File: src/rtl/set_scan_pkg.sv
// Shared definitions for the set_scan front-end: field sizes, set-mode
// encodings, scan state encodings and the field offsets of central/radius.
package set_scan_pkg;

`ifndef COVERED_SZ
`define COVERED_SZ 3
`endif
`ifndef MODE_SZ
`define MODE_SZ 2
`endif
`ifndef MODE1
`define MODE1 2'd0
`endif
`ifndef MODE2
`define MODE2 2'd1
`endif
`ifndef MODE3
`define MODE3 2'd2
`endif
`ifndef MODE4
`define MODE4 2'd3
`endif

  localparam int COVERED_SZ = `COVERED_SZ;
  localparam int MODE_SZ    = `MODE_SZ;

  localparam logic [MODE_SZ-1:0] MODE1 = `MODE1;
  localparam logic [MODE_SZ-1:0] MODE2 = `MODE2;
  localparam logic [MODE_SZ-1:0] MODE3 = `MODE3;
  localparam logic [MODE_SZ-1:0] MODE4 = `MODE4;

  typedef enum logic [1:0] {
    SCAN_IDLE,
    SCAN_RUN,
    SCAN_DRAIN,
    SCAN_DONE
  } scan_state_t;

  // Field offsets in units of COORD_W; ports pack A first (MSB) and C last.
  localparam int CEN_AX = 5;
  localparam int CEN_AY = 4;
  localparam int CEN_BX = 3;
  localparam int CEN_BY = 2;
  localparam int CEN_CX = 1;
  localparam int CEN_CY = 0;
  localparam int RAD_A  = 2;
  localparam int RAD_B  = 1;
  localparam int RAD_C  = 0;

endpackage

File: src/rtl/set_cover.sv
// Combinational point-in-circle test: (x-xc)^2 + (y-yc)^2 <= r^2, boundary inclusive.
module set_cover #(
  parameter int COORD_W = 4
) (
  input  logic [COORD_W-1:0] x,
  input  logic [COORD_W-1:0] y,
  input  logic [COORD_W-1:0] xc,
  input  logic [COORD_W-1:0] yc,
  input  logic [COORD_W-1:0] r,
  output logic               in_o
);

  // One spare bit over the 2*COORD_W+1 needed keeps every term non-negative as signed.
  localparam int SQ_W = 2 * COORD_W + 2;

  logic signed [SQ_W-1:0] dx;
  logic signed [SQ_W-1:0] dy;
  logic signed [SQ_W-1:0] re;
  logic signed [SQ_W-1:0] dist_sq;
  logic signed [SQ_W-1:0] rad_sq;

  assign dx      = $signed(SQ_W'(x)) - $signed(SQ_W'(xc));
  assign dy      = $signed(SQ_W'(y)) - $signed(SQ_W'(yc));
  assign re      = $signed(SQ_W'(r));
  assign dist_sq = dx * dx + dy * dy;
  assign rad_sq  = re * re;
  assign in_o    = (dist_sq <= rad_sq);

endmodule

File: src/rtl/set_scan.sv
// Scans the GRID_N x GRID_N lattice against three latched circles and counts hits
// returned by the logic unit. Define SET_SCAN_DBG_EN for coordinate/count debug ports.
module set_scan
  import set_scan_pkg::*;
#(
  parameter int GRID_N  = 8,
  parameter int COORD_W = 4,
  parameter int CNT_W   = 8
) (
  input  logic                   clk,
  input  logic                   rst,
  input  logic                   en,
  input  logic [6*COORD_W-1:0]   central,
  input  logic [3*COORD_W-1:0]   radius,
  input  logic [MODE_SZ-1:0]     mode,
  output logic [COVERED_SZ-1:0]  covered_o,
  output logic [MODE_SZ-1:0]     mode_o,
  output logic                   pt_valid_o,
  input  logic                   hit_i,
  output logic                   busy,
  output logic                   valid,
  output logic [CNT_W-1:0]       candidate
`ifdef SET_SCAN_DBG_EN
  ,
  output logic [COORD_W-1:0]     dbg_x_o,
  output logic [COORD_W-1:0]     dbg_y_o,
  output logic [CNT_W-1:0]       dbg_hit_cnt_o
`endif
);

  localparam int NPTS  = GRID_N * GRID_N;
  localparam int IDX_W = $clog2(NPTS);

  scan_state_t             state;
  logic [IDX_W-1:0]        idx;
  logic [CNT_W-1:0]        count;
  logic [CNT_W-1:0]        cnt_next;
  logic [6*COORD_W-1:0]    cen_q;
  logic [3*COORD_W-1:0]    rad_q;
  logic [COORD_W-1:0]      pt_x;
  logic [COORD_W-1:0]      pt_y;
  logic [COVERED_SZ-1:0]   cov;

  assign pt_x = COORD_W'(int'(idx) % GRID_N + 1);
  assign pt_y = COORD_W'(int'(idx) / GRID_N + 1);

  set_cover #(.COORD_W(COORD_W)) u_cover_a (
    .x(pt_x), .y(pt_y),
    .xc(cen_q[CEN_AX*COORD_W +: COORD_W]), .yc(cen_q[CEN_AY*COORD_W +: COORD_W]),
    .r(rad_q[RAD_A*COORD_W +: COORD_W]), .in_o(cov[2])
  );

  set_cover #(.COORD_W(COORD_W)) u_cover_b (
    .x(pt_x), .y(pt_y),
    .xc(cen_q[CEN_BX*COORD_W +: COORD_W]), .yc(cen_q[CEN_BY*COORD_W +: COORD_W]),
    .r(rad_q[RAD_B*COORD_W +: COORD_W]), .in_o(cov[1])
  );

  set_cover #(.COORD_W(COORD_W)) u_cover_c (
    .x(pt_x), .y(pt_y),
    .xc(cen_q[CEN_CX*COORD_W +: COORD_W]), .yc(cen_q[CEN_CY*COORD_W +: COORD_W]),
    .r(rad_q[RAD_C*COORD_W +: COORD_W]), .in_o(cov[0])
  );

  // hit_i always refers to the point already on covered_o, so counting lags the scan by one.
  assign cnt_next = (hit_i && (count != {CNT_W{1'b1}})) ? count + CNT_W'(1) : count;

  always_ff @(posedge clk) begin
    if (rst) begin
      state      <= SCAN_IDLE;
      idx        <= '0;
      count      <= '0;
      cen_q      <= '0;
      rad_q      <= '0;
      covered_o  <= '0;
      mode_o     <= '0;
      pt_valid_o <= 1'b0;
      busy       <= 1'b0;
      valid      <= 1'b0;
      candidate  <= '0;
    end else begin
      valid <= 1'b0;
      case (state)
        SCAN_IDLE, SCAN_DONE: begin
          if (en) begin
            cen_q  <= central;
            rad_q  <= radius;
            mode_o <= mode;
            count  <= '0;
            idx    <= '0;
            busy   <= 1'b1;
            state  <= SCAN_RUN;
          end else begin
            state <= SCAN_IDLE;
          end
        end
        SCAN_RUN: begin
          covered_o  <= cov;
          pt_valid_o <= 1'b1;
          if (pt_valid_o) count <= cnt_next;
          idx <= idx + IDX_W'(1);
          if (idx == IDX_W'(NPTS - 1)) state <= SCAN_DRAIN;
        end
        SCAN_DRAIN: begin
          count      <= cnt_next;
          candidate  <= cnt_next;
          valid      <= 1'b1;
          busy       <= 1'b0;
          pt_valid_o <= 1'b0;
          covered_o  <= '0;
          state      <= SCAN_DONE;
        end
        default: state <= SCAN_IDLE;
      endcase
    end
  end

`ifdef SET_SCAN_DBG_EN
  always_ff @(posedge clk) begin
    if (rst) begin
      dbg_x_o <= '0;
      dbg_y_o <= '0;
    end else if (state == SCAN_RUN) begin
      dbg_x_o <= pt_x;
      dbg_y_o <= pt_y;
    end
  end

  assign dbg_hit_cnt_o = count;
`endif

endmodule
File: config.mk
export PLATFORM = asap7
export DESIGN_NAME = set_scan
export DESIGN_NICKNAME = d
export VERILOG_FILES = /design/src/rtl/set_scan_pkg.sv /design/src/rtl/set_cover.sv /design/src/rtl/set_scan.sv
export SDC_FILE = /design/constraint.sdc
export NUM_CORES = 1
export LEC_CHECK = 0
export BUFFER_PORTS_ARGS = -buffer_cell BUFx2_ASAP7_75t_R
export CORE_MARGIN = 1
export CORE_UTILIZATION = 62
export CORNER = TC
export CTS_CLUSTER_DIAMETER = 30
export DETAILED_ROUTE_END_ITERATION = 10
export HOLD_SLACK_MARGIN = 5.0
export PLACE_DENSITY = 0.94
export SKIP_CTS_REPAIR_TIMING = 1
export SKIP_LAST_GASP = 1
export SLEW_MARGIN = 40
export SYNTH_ARGS = -nofsm -noshare
export SYNTH_HDL_FRONTEND = slang
export SYNTH_SLANG_ARGS = --single-unit
File: constraint.sdc
# times in ps, capacitances in fF
create_clock -name clk -period 1515 [get_ports clk]
set_input_delay 227.25 -clock clk [delete_from_list [all_inputs] [get_ports clk]]
set_output_delay 227.25 -clock clk [all_outputs]
set_load 0.5 [all_outputs]
# Word-level counts from Yosys, hierarchy flattened
# Cells that the tools add are included.
[classes]
mul = 9
n_mux = 14
shifts = 0
n_div = 0
n_addsub = 13
bitwise_logic = 0
eq_ne = 8
reduce_logical = 10
n_lt_le_gt_ge = 3
[ops]
columns = ["op", "count"]
rows = [
  ["10-bit by 10-bit multiplier with 10-bit output", 6],
  ["10-bit adder", 3],
  ["10-bit less-or-equal comparator", 3],
  ["4-bit by 4-bit subtractor with 5-bit output", 6],
  ["4-bit by 4-bit multiplier with 8-bit output", 3],
  ["8-bit 2-to-1 mux", 3],
  ["8-bit one-hot mux with 3 select lines", 1],
  ["6-bit one-hot mux with 2 select lines", 1],
  ["3-bit by 1-bit adder with 4-bit output, second input constant", 2],
  ["8-bit by 1-bit adder with 8-bit output, second input constant", 1],
  ["8-bit inequality test, second input constant", 1],
  ["2-bit AND reduction", 4],
  ["6-bit by 1-bit adder with 6-bit output, second input constant", 1],
  ["6-bit equality test, second input constant", 1],
  ["6-bit 2-to-1 mux", 1],
  ["2-bit inequality test, second input constant", 3],
  ["2-bit one-hot mux with 3 select lines", 1],
  ["3-bit one-hot mux with 2 select lines", 1],
  ["2-bit nonzero test", 3],
  ["2-bit equality test, second input constant", 2],
  ["1-bit one-hot mux with 2 select lines", 2],
  ["1-bit 2-to-1 mux", 3],
  ["2-bit by 1-bit equality test with 1-bit output, second input constant", 1],
  ["2-bit zero test", 1],
  ["other kinds (3)", 3],
]
[word_totals]
ff_bits = 68
elab_cells = 68
romBits = 0
latchBits = 0
in_bits = 42
output_inout_bits = 16
ramBits = 0
mem_count = 0

# Longest topological paths before layout
# Gate-level depths: netlist (run 1).
[logic_depth]
depth_word = 6
mapped_depth = 32
mapped_depth_nobuf = 31

# Modules after synthesis
# A second synthesis (run 1) with hierarchy kept.
[unflattened]
cells_unflattened = 1032
hier_area_um2 = 125.475
[modules_own_cells]
columns = ["module", "cells_each", "area_each_um2", "instances"]
rows = [
  ["set_cover (u_cover_b ...)", 219, 25.428, 2],
  ["set_scan", 325, 43.055, 1],
  ["set_cover (u_cover_a)", 269, 31.566, 1],
]

# Least setup slack after synthesis (run 1)
# OpenSTA, ideal clock, no wires.
[synth_timing]
path_kind = "register -> register"
start = "reg idx[0]"
end = "reg covered_o[2]"
arrival_ps = 1083.7
required_time_ps = 1493.4
period_less_slack_ps = 1105.3
path_stages_with_launch = 30
slack_ps = 409.7
cell_sequence = "DFFHQNx1 -> BUFx2 -> OR3x1 -> INVx1 -> OR2x2 -> BUFx2 -> FAx1 -> FAx1 -> INVx1 -> XNOR2x2 -> AND2x2 -> AOI21x1 -> FAx1 -> FAx1 -> INVx1 -> FAx1 -> INVx1 -> FAx1 -> INVx1 -> FAx1 -> FAx1 -> XOR2x2 -> XNOR2x2 -> XNOR2x2 -> AO21x1 -> AND5x1 -> OR4x1 -> XOR2x2 -> AO211x2 -> AOI21x1"
[synth_between]
elab_chain_cells = 6
[synth_rtl]
columns = ["item", "line_no", "rtl"]
rows = [
  ["from (decl)", "set_scan.sv:35", "logic [IDX_W-1:0] idx;"],
  ["from (signal assigned)", "set_scan.sv:101", "idx <= idx + IDX_W'(1);"],
  ["3-bit by 1-bit adder with 4-bit output", "set_scan.sv:44", "assign pt_x = COORD_W'(int'(idx) % GRID_N + 1);"],
  ["4-bit by 4-bit subtractor with 5-bit output", "set_cover.sv:22", "assign dx = $signed(SQ_W'(x)) - $signed(SQ_W'(xc));"],
  ["10-bit by 10-bit multiplier with 10-bit output", "set_cover.sv:25", "assign dist_sq = dx * dx + dy * dy;"],
  ["10-bit adder", "set_cover.sv:25", ""],
  ["10-bit less-or-equal comparator", "set_cover.sv:27", "assign in_o = (dist_sq <= rad_sq);"],
  ["3-bit one-hot mux with 2 select lines", "set_scan.sv:83", "case (state)"],
  ["to (signal assigned)", "set_scan.sv:98", "covered_o <= cov;"],
  ["to (decl)", "set_scan.sv:16", "output logic [COVERED_SZ-1:0] covered_o,"],
]
# No other way between the ends.
# A chain may end at the register's enable or synchronous reset.

# Worst setup path after layout (run 1)
# Ends and elaborated chain as after synthesis.

==> results.yml, run 1 <==
outcome:
  status: "completed"
yosys:
  synthSimpleGateAreaFrac: 0.1920
  synth_seq_area_share: 0.1694
  synthesis.area_um2: 117.1
  yosys_warnings: 1
  synth_cell_types: 41
  synth_seq_cells: 68
  syn_avg_cell_area_um2: 0.1197
  synth_compound_area_frac: 0.2384
  synth_xor_area_frac: 0.1540
  ys_async_sr_fraction: 0
  ys.flop_type: "DFFHQNx1"
  syn_inst: 978
  synthAdderAreaFrac: 0.1531
  synth_comb_area_leader: "compound AO/OA/AOI/OAI gates"
  synth_fp_nets: 1102
cells_and_area:
  synthToLayoutAreaGrowth_pct: 7.311
  final_cell_mix: "181 x INVx1, 82 x XNOR2x2, 82 x FAx1"
  fill_cells: 880
  drive_gt1_frac: 0.3346
  stdcell_area_um2: 125.6
  diodes: 0
  layout_commonest_cell: "INVx1"
  nets: 1153
global_routing:
  grt_start_max_net_pins: 22
  grt-ovfl-total: 0
  grt_use_total: 0.1121
  grt_pass1_vias: 8015
  grt_pass1_wl_mm: 3.705
timing:
  max_slew.worst_pin.slew_ps: 170.1
  rsz0062_at_grt: "false"
  max_slew_margin: 0.4684
  fin_setup_tns_ps: 0
  slew_viol_final: 0
  min_period_ps: 1177
  hold_viol: 0
  setup_viol: 0
  fmax_mhz: 849.8
  fin_skew_ps: 5.653
  post-route-period-util: 0.7767
die:
  die-area_um2: 247.8
  die_h_um: 15.74
  start_util: 0.6348
  io_pins: 58
  core-area_um2: 184.4
  rows: 50
  chipWidth_um: 15.74
cts:
  cts_max_level: 3
  cts_tree: "done"
  clkTransAtPathRegs_ps: 29
  cts_buffers: 9
  clock-sinks: 68
  clockBufferDepth: 2
  ctsRootBufferMaster: "BUFx4"
  clock_latency_ps: 67
routing:
  ant_nets: 0
  viasPerCell: 7.475
  first_pass_iters: 4
  via_count: 8477
  drt_iter0_drc: 207
  wl_per_cell_um: 1.989
  drcViolationCount: 0
  wl_mm: 2.256
place:
  place_hpwl_mm: 1.828
  gp_congestion: 0.5675
  placed_cell_area_um2: 123.1
  port_buffers: 57
power_and_ir_drop:
  peakVddDrop_v: 0.001440
  power.leakage_nw: 102.9
  powerDensity_nw_per_um2: 3639
  power_mw: 0.4572
setup_path:
  crit_top_cell: "FAx1"
  cp_cell_sequence: "OR3x1 -> INVx1 -> OR2x2 -> FAx1 -> FAx1 -> INVx1 -> XNOR2x2 -> AND2x2 -> FAx1 -> FAx1 -> INVx1 -> FAx1 -> FAx1 -> FAx1 -> XOR2x2 -> XNOR2x2 -> XNOR2x2 -> AO21x1 -> AND5x1 -> OR4x1 -> XOR2x2 -> AO211x2 -> AOI21x1"
  path_class: "register to register"
  worstPathRequired_ps: 1571
  crit_fanout: 14
  end_kind: "register"
  cpMaxStageDelayCell: "DFFHQNx1"
  startpoint_type: "register"
  max_stage_delay_ps: 108
  crit_arrival_ps: 1232
hold_path:
  hold_class: "register to register"
flow_run:
  maxCapViolCount: 0
metrics by stage:
stage                 util  cells  setup slack, ps  hold slack, ps
floorplan                -    978            409.7           50.56
global placement    0.6602   1103            317.7           52.31
detailed placement  0.6672   1116            291.9           53.18
CTS                 0.6802   1132            287.1           52.78
global route        0.6812   1134            300.5           54.03
finish              0.6812   1134            338.2           52.91
worst max-delay path: cells and delay by family, from the launching register on:
kind | cells | cell delay [ps]
AO/OA/AOI/OAI | 3 | 68
XOR/XNOR | 5 | 177
adder cells (fa/ha/maj) | 7 | 478
buffers and inverters | 3 | 127
flip-flops | 1 | 108
AND/OR/NAND/NOR | 5 | 201
cells in the mapped netlist, types with 10 or more instances:
cell      instances  area share
NAND2x1          62       0.046
DFFHQNx1         68        0.17
OA211x2          10       0.010
INVx1           181       0.068
NOR2x1           17       0.013
AO32x1           20       0.020
AND3x1           26       0.019
AO21x1           63       0.047
AO221x1          10       0.012
OR3x1            40       0.030
AOI21x1          22       0.022
XOR2x2           25       0.034
FAx1             82        0.14
OR2x2            17       0.013
OA21x2           33       0.029
XNOR2x2          82        0.11
BUFx2            33       0.021
AO22x1           44       0.049
AND2x2           61       0.046
layer usage:
layer / global-route usage / routed length, µm
M2: 0.2514 / 750
M3: 0.2458 / 1206
M4: 0.02714 / 263
M5: 0.01593 / 34
M6: 0 / 0
M7: 0 / 0
final cells by class:
cell class,count,area (µm²),area share
clock buffers,10,1.356,0.01079
clock inverters,6,1.050,0.008356
inverters,181,7.917,0.06301
multi-input cells,690,86.34,0.6872
flip-flops and latches,68,19.83,0.1578
well taps,100,2.916,0.02321
repair buffers,79,6.226,0.04955
final timing paths:
path	startpoint	to	slack (ps)	cells after the start
worst max register to register	idx[0]	covered_o[2]	338	23
worst min-delay path	candidate[6]	candidate[6]	53	1
worst max-delay path	idx[0]	covered_o[2]	338	23
worst min register to register	candidate[6]	candidate[6]	53	1
power by group:
group	leakage [nW]	internal [mW]	total (mW)	switching, mW
combinational	85.2	0.173	0.353	0.180
sequential	15.1	0.0563	0.0595	0.00319
clock	2.57	0.0198	0.0442	0.0244
total	103	0.249	0.457	0.208
state kept, by name (all words and copies together), names as in the netlist:
| name | cells |
|---|---|
| candidate | 8 |
| valid | 1 |
| idx | 6 |
| busy | 1 |
| covered_o | 3 |
| cen_q | 24 |
| count | 8 |
| pt_valid_o | 1 |
| rad_q | 12 |
| state | 2 |
| mode_o | 2 |
cells by family after synthesis:
family,count (synthesis)
xor gates and xnor gates,112
DFF,68
AOI/OAI and AO/OA,239
and+or+nand+nor,248
adders and majority gates,91
buffers and inverters,220
(Power assumes the default switching activity.)
==> inputs of run 2 (changes only) <==
--- a/config.mk
+++ b/config.mk
@@ -7,12 +7,12 @@
 export LEC_CHECK = 0
 export BUFFER_PORTS_ARGS = -buffer_cell BUFx2_ASAP7_75t_R
 export CORE_MARGIN = 1
-export CORE_UTILIZATION = 62
+export CORE_UTILIZATION = 56
 export CORNER = TC
 export CTS_CLUSTER_DIAMETER = 30
 export DETAILED_ROUTE_END_ITERATION = 10
 export HOLD_SLACK_MARGIN = 5.0
-export PLACE_DENSITY = 0.94
+export PLACE_DENSITY = 0.9
 export SKIP_CTS_REPAIR_TIMING = 1
 export SKIP_LAST_GASP = 1
 export SLEW_MARGIN = 40
==> constraint.sdc (replaced) <==
# times in ps, capacitances in fF
create_clock -name clk -period 1030 [get_ports clk]
set_input_delay 154.5 -clock clk [delete_from_list [all_inputs] [get_ports clk]]
set_output_delay 154.5 -clock clk [all_outputs]
set_load 0.5 [all_outputs]
==> results.yml, run 2 (synthesis results as in run 1) <==
routing:
  viasPerCell: 7.394
  wl_per_cell_um: 1.957
  drcViolationCount: 0
  drt_iter0_drc: 261
  wl_mm: 2.297
  first_pass_iters: 5
  ant_nets: 0
  via_count: 8680
setup_path:
  max_stage_delay_ps: 74
  crit_top_cell: "FAx1"
  path_class: "register to register"
  cpMaxStageDelayCell: "DFFHQNx1"
  worstPathRequired_ps: 1081
  crit_arrival_ps: 1081
  end_kind: "register"
  crit_fanout: 5
  startpoint_type: "register"
timing:
  min_period_ps: 1030
  rsz0062_at_grt: "true"
  hold_slack_ps: 51.83
  fmax_mhz: 970.8
  fin_setup_tns_ps: -0.04563
  post-route-period-util: 1.000
  max_slew.worst_pin.slew_ps: 162.2
  timing.final.ws_setup_ps: -0.04563
  fin_skew_ps: 4.770
  setup_viol: 1
  slew_viol_final: 0
  max_slew_margin: 0.4932
  hold_viol: 0
cts:
  clock_latency_ps: 67
  cts_tree: "done"
  clockBufferDepth: 2
  cts_buffers: 9
  ctsRootBufferMaster: "BUFx4"
  clkTransAtPathRegs_ps: 28
  cts_max_level: 3
  clock-sinks: 68
cells_and_area:
  largest_reg_flops: 24
  reg.largest.list: "cen_q (24), rad_q (12)"
  stdcell_count: 1174
  diodes: 0
  fill_cells: 959
  largest_register: "cen_q"
  synthToLayoutAreaGrowth_pct: 10.72
  nets: 1187
  drive_gt1_frac: 0.3642
  final_cell_mix: "177 x INVx1, 82 x XNOR2x2, 82 x FAx1"
  stdcell_area_um2: 129.6
  layout_commonest_cell: "INVx1"
outcome:
  status: "complete, but fails checks"
  violations: "setup timing"
die:
  rows: 53
  io_pins: 58
  die-area_um2: 270.9
  core-area_um2: 206.3
  die_h_um: 16.46
  chipWidth_um: 16.46
  start_util: 0.5674
place:
  dp_slack_ps: -25.06
  placed_cells: 1141
  gp_congestion: 0.5961
  placed_cell_area_um2: 125.1
  place_hpwl_mm: 1.865
  port_buffers: 57
global_routing:
  grt_pass1_wl_mm: 3.758
  grt_pass1_vias: 8082
  grt_start_max_net_pins: 18
  grt_use_total: 0.1059
  grt-ovfl-total: 0
flow_run:
  maxCapViolCount: 0
power_and_ir_drop:
  powerDensity_nw_per_um2: 5264
  power.leakage_nw: 110.6
  peakVddDrop_v: 0.001674
hold_path:
  hold_class: "register to register"
==> run 2: cell types whose count changed in the layout (fill, tap and decap cells not counted), sizes merged <==
cell,before,now
BUF,89,124
INV,185,184
==> run 2: report_power, final <==
| part | internal (mW) | leakage [nW] | switching [mW] |
|---|---|---|---|
| Clock | 0.0328 | 2.82 | 0.0351 |
| Sequential | 0.0828 | 15.1 | 0.00392 |
| Combinational | 0.263 | 92.7 | 0.265 |
==> run 2: final timing paths <==
check          startpoint      endpoint  slack (ps)  cells after the start
min reg2reg  candidate[7]  candidate[7]          52                      1
min          candidate[7]  candidate[7]          52                      1
max                idx[3]  covered_o[2]       -0.05                     31
max reg2reg        idx[3]  covered_o[2]       -0.05                     31
==> run 2: through the flow <==
stage	total power [mW]	utilization
3_5_place_dp	0.6101	0.6065
2_1_floorplan	0.5656	-
6_report	0.6823	0.6283
4_1_cts	0.6764	0.6188
3_3_place_gp	0.6016	0.6012
5_1_grt	0.7123	0.6283
==> run 2: per-layer routing <==
layer / GRT usage / vias up / wire length (µm)
M1: - / 3233 / -
M2: 0.2382 / 4798 / 754
M3: 0.2325 / 612 / 1235
M4: 0.02752 / 37 / 281
M5: 0.01327 / 0 / 26
M6: 0 / 0 / 0
M7: 0 / - / 0
==> run 2: area by class of cell <==
type	instances	area (µm²)	share of cell area
clock buffer	11	1.560	0.01203
clock inverter	5	0.9769	0.007536
inverter	181	8.019	0.06186
multi-input combinational	690	86.68	0.6687
sequential	68	19.83	0.1530
tap	106	3.091	0.02384
timing repair buffer	113	9.477	0.07311
==> run 2: critical path: cells and delay by family, from the launching register on <==
family | cells | cell delay, ps
compound gates | 7 | 171
xor+xnor | 8 | 287
fa+ha+maj | 8 | 294
buf+inv | 5 | 96
flops | 1 | 74
simple gates | 3 | 88
==> inputs of run 3 (changes only) <==
--- a/config.mk
+++ b/config.mk
@@ -7,12 +7,12 @@
 export LEC_CHECK = 0
 export BUFFER_PORTS_ARGS = -buffer_cell BUFx2_ASAP7_75t_R
 export CORE_MARGIN = 1
-export CORE_UTILIZATION = 56
+export CORE_UTILIZATION = 62
 export CORNER = TC
 export CTS_CLUSTER_DIAMETER = 30
 export DETAILED_ROUTE_END_ITERATION = 10
 export HOLD_SLACK_MARGIN = 5.0
-export PLACE_DENSITY = 0.9
+export PLACE_DENSITY_LB_ADDON = 0.05
 export SKIP_CTS_REPAIR_TIMING = 1
 export SKIP_LAST_GASP = 1
 export SLEW_MARGIN = 40
==> constraint.sdc (replaced) <==
# times in ps, capacitances in fF
create_clock -name clk -period 1143 [get_ports clk]
set_input_delay 171.45 -clock clk [delete_from_list [all_inputs] [get_ports clk]]
set_output_delay 171.45 -clock clk [all_outputs]
set_load 0.5 [all_outputs]
==> results.yml, run 3 (synthesis results as in run 1) <==
setup_path:
  max_stage_delay_ps: 82
  startpoint_type: "register"
  r2r_start: "idx[3]"
  crit_fanout: 10
  end_kind: "register"
  path_buf_inv: 5
  worstPathRequired_ps: 1192
  crit_arrival_ps: 1143
  path_class: "register to register"
  crit_path_start: "idx[3]"
  cpMaxStageDelayCell: "DFFHQNx1"
  crit_top_cell: "FAx1"
  critPathTopFamily: "adder cells"
global_routing:
  grt_pass1_wl_mm: 3.649
  grt_start_max_net_pins: 18
  grt_pass1_vias: 7713
  grt_use_total: 0.1110
  grt-ovfl-total: 0
cts:
  clockBufferDepth: 2
  clkTransAtPathRegs_ps: 22
  cts_tree: "done"
  cts_buffers: 9
  cts_max_level: 3
  ctsRootBufferMaster: "BUFx4"
  clock_latency_ps: 64
  clock-sinks: 68
timing:
  fmax_mhz: 914.6
  rsz0062_at_grt: "false"
  min_period_ps: 1093
  max_slew_margin: 0.4822
  setup_viol: 0
  fin_setup_tns_ps: 0
  fin_skew_ps: 4.401
  hold_viol: 0
  post-route-period-util: 0.9565
  max_slew.worst_pin.slew_ps: 165.7
  slew_viol_final: 0
place:
  port_buffers: 57
  gp_congestion: 0.5790
  placed_cells: 1122
  place_hpwl_mm: 1.799
die:
  start_util: 0.6348
  core-area_um2: 184.4
  rows: 50
  die_h_um: 15.74
  io_pins: 58
  chipWidth_um: 15.74
  die-area_um2: 247.8
routing:
  first_pass_iters: 4
  ant_nets: 0
  wl_mm: 2.197
  drt_iter0_drc: 178
  via_count: 8284
  drcViolationCount: 0
  wl_per_cell_um: 1.932
  viasPerCell: 7.286
hold_path:
  hold_class: "register to register"
  worstHoldStart: "candidate[6]"
cells_and_area:
  fill_cells: 1085
  stdcell_count: 1137
  synthToLayoutAreaGrowth_pct: 7.684
  largest_reg_flops: 24
  nets: 1157
  layout_commonest_cell: "INVx1"
  drive_gt1_frac: 0.3365
  largest_register: "cen_q"
  diodes: 0
  reg.largest.list: "cen_q (24), rad_q (12)"
  final_cell_mix: "181 x INVx1, 82 x XNOR2x2, 82 x FAx1"
power_and_ir_drop:
  powerDensity_nw_per_um2: 4846
  peakVddDrop_v: 0.001381
  power.leakage_nw: 104.7
flow_run:
  maxCapViolCount: 0
outcome:
  status: "completed"
## run 3: changes by cell type in the layout (fill, tap and decap cells not counted), moves of 3 or more
cell,previous run,this run
AND2x4,3,0
BUFx6f,8,3
INVx1,177,181
AND2x2,58,61
BUFx3,45,15
BUFx4f,0,4
## run 3: path summary, 6_finish.rpt
| path | cells past startpoint | slack (ps) | to |
|---|---|---|---|
| setup / recovery | 31 | 50 | covered_o[2] |
| hold / removal | 1 | 52 | candidate[6] |
| setup reg to reg | 31 | 50 | covered_o[2] |
| hold reg to reg | 1 | 52 | candidate[6] |
## run 3: layout make-up
cell class                      instances  area (µm²)  area share
Timing Repair Buffer                   83       6.663     0.05285
Tap cell                              100       2.916     0.02313
Inverter                              181       7.917     0.06280
Clock inverter                          2      0.2041    0.001619
Multi-Input combinational cell        690       86.34      0.6849
Clock buffer                           13       2.202     0.01746
Sequential cell                        68       19.83      0.1573
## run 3: worst reg2reg max path: cells and delay by family (launching register included)
kind                     cells  stage delay (ps)
adder cells (fa/ha/maj)      8              305
buffers and inverters        5              122
XOR/XNOR                     8              286
AND/OR/NAND/NOR              3              103
AO/OA/AOI/OAI                7              182
flip-flops                   1               82
## run 3: power breakdown
group	total (mW)	switching (mW)	internal (mW)
Combinational	0.465	0.236	0.229
Clock	0.0672	0.0273	0.0399
Sequential	0.0785	0.00377	0.0747
Total	0.611	0.267	0.344
## run 3: metrics by stage
step / total power [mW] / util / cell area [µm²] / hold slack (ps) / setup WS (ps)
2_1_floorplan: 0.5086 / - / 117.1 / 50.56 / 37.73
3_5_place_dp: 0.5476 / 0.6705 / 123.7 / 52.84 / 48.59
3_3_place_gp: 0.5443 / 0.6648 / 122.6 / 51.99 / 30.80
6_report: 0.6109 / 0.6836 / 126.1 / 52.24 / 49.68
4_1_cts: 0.6138 / 0.6836 / 126.1 / 52.73 / 46.71
5_1_grt: 0.6386 / 0.6836 / 126.1 / 54.58 / 7.107
## run 3: metal layers
layer  vias to the layer above  routed length, µm  part of all wire  GRT usage
M1                        3167                  -                 -          -
M3                         431               1111              0.51     0.2257
M5                           0                 33             0.015    0.01460
M2                        4654                841              0.38     0.2708
M4                          32                211             0.096    0.02698
M6                           0                  0                 0          0
M7                           -                  0                 0          0
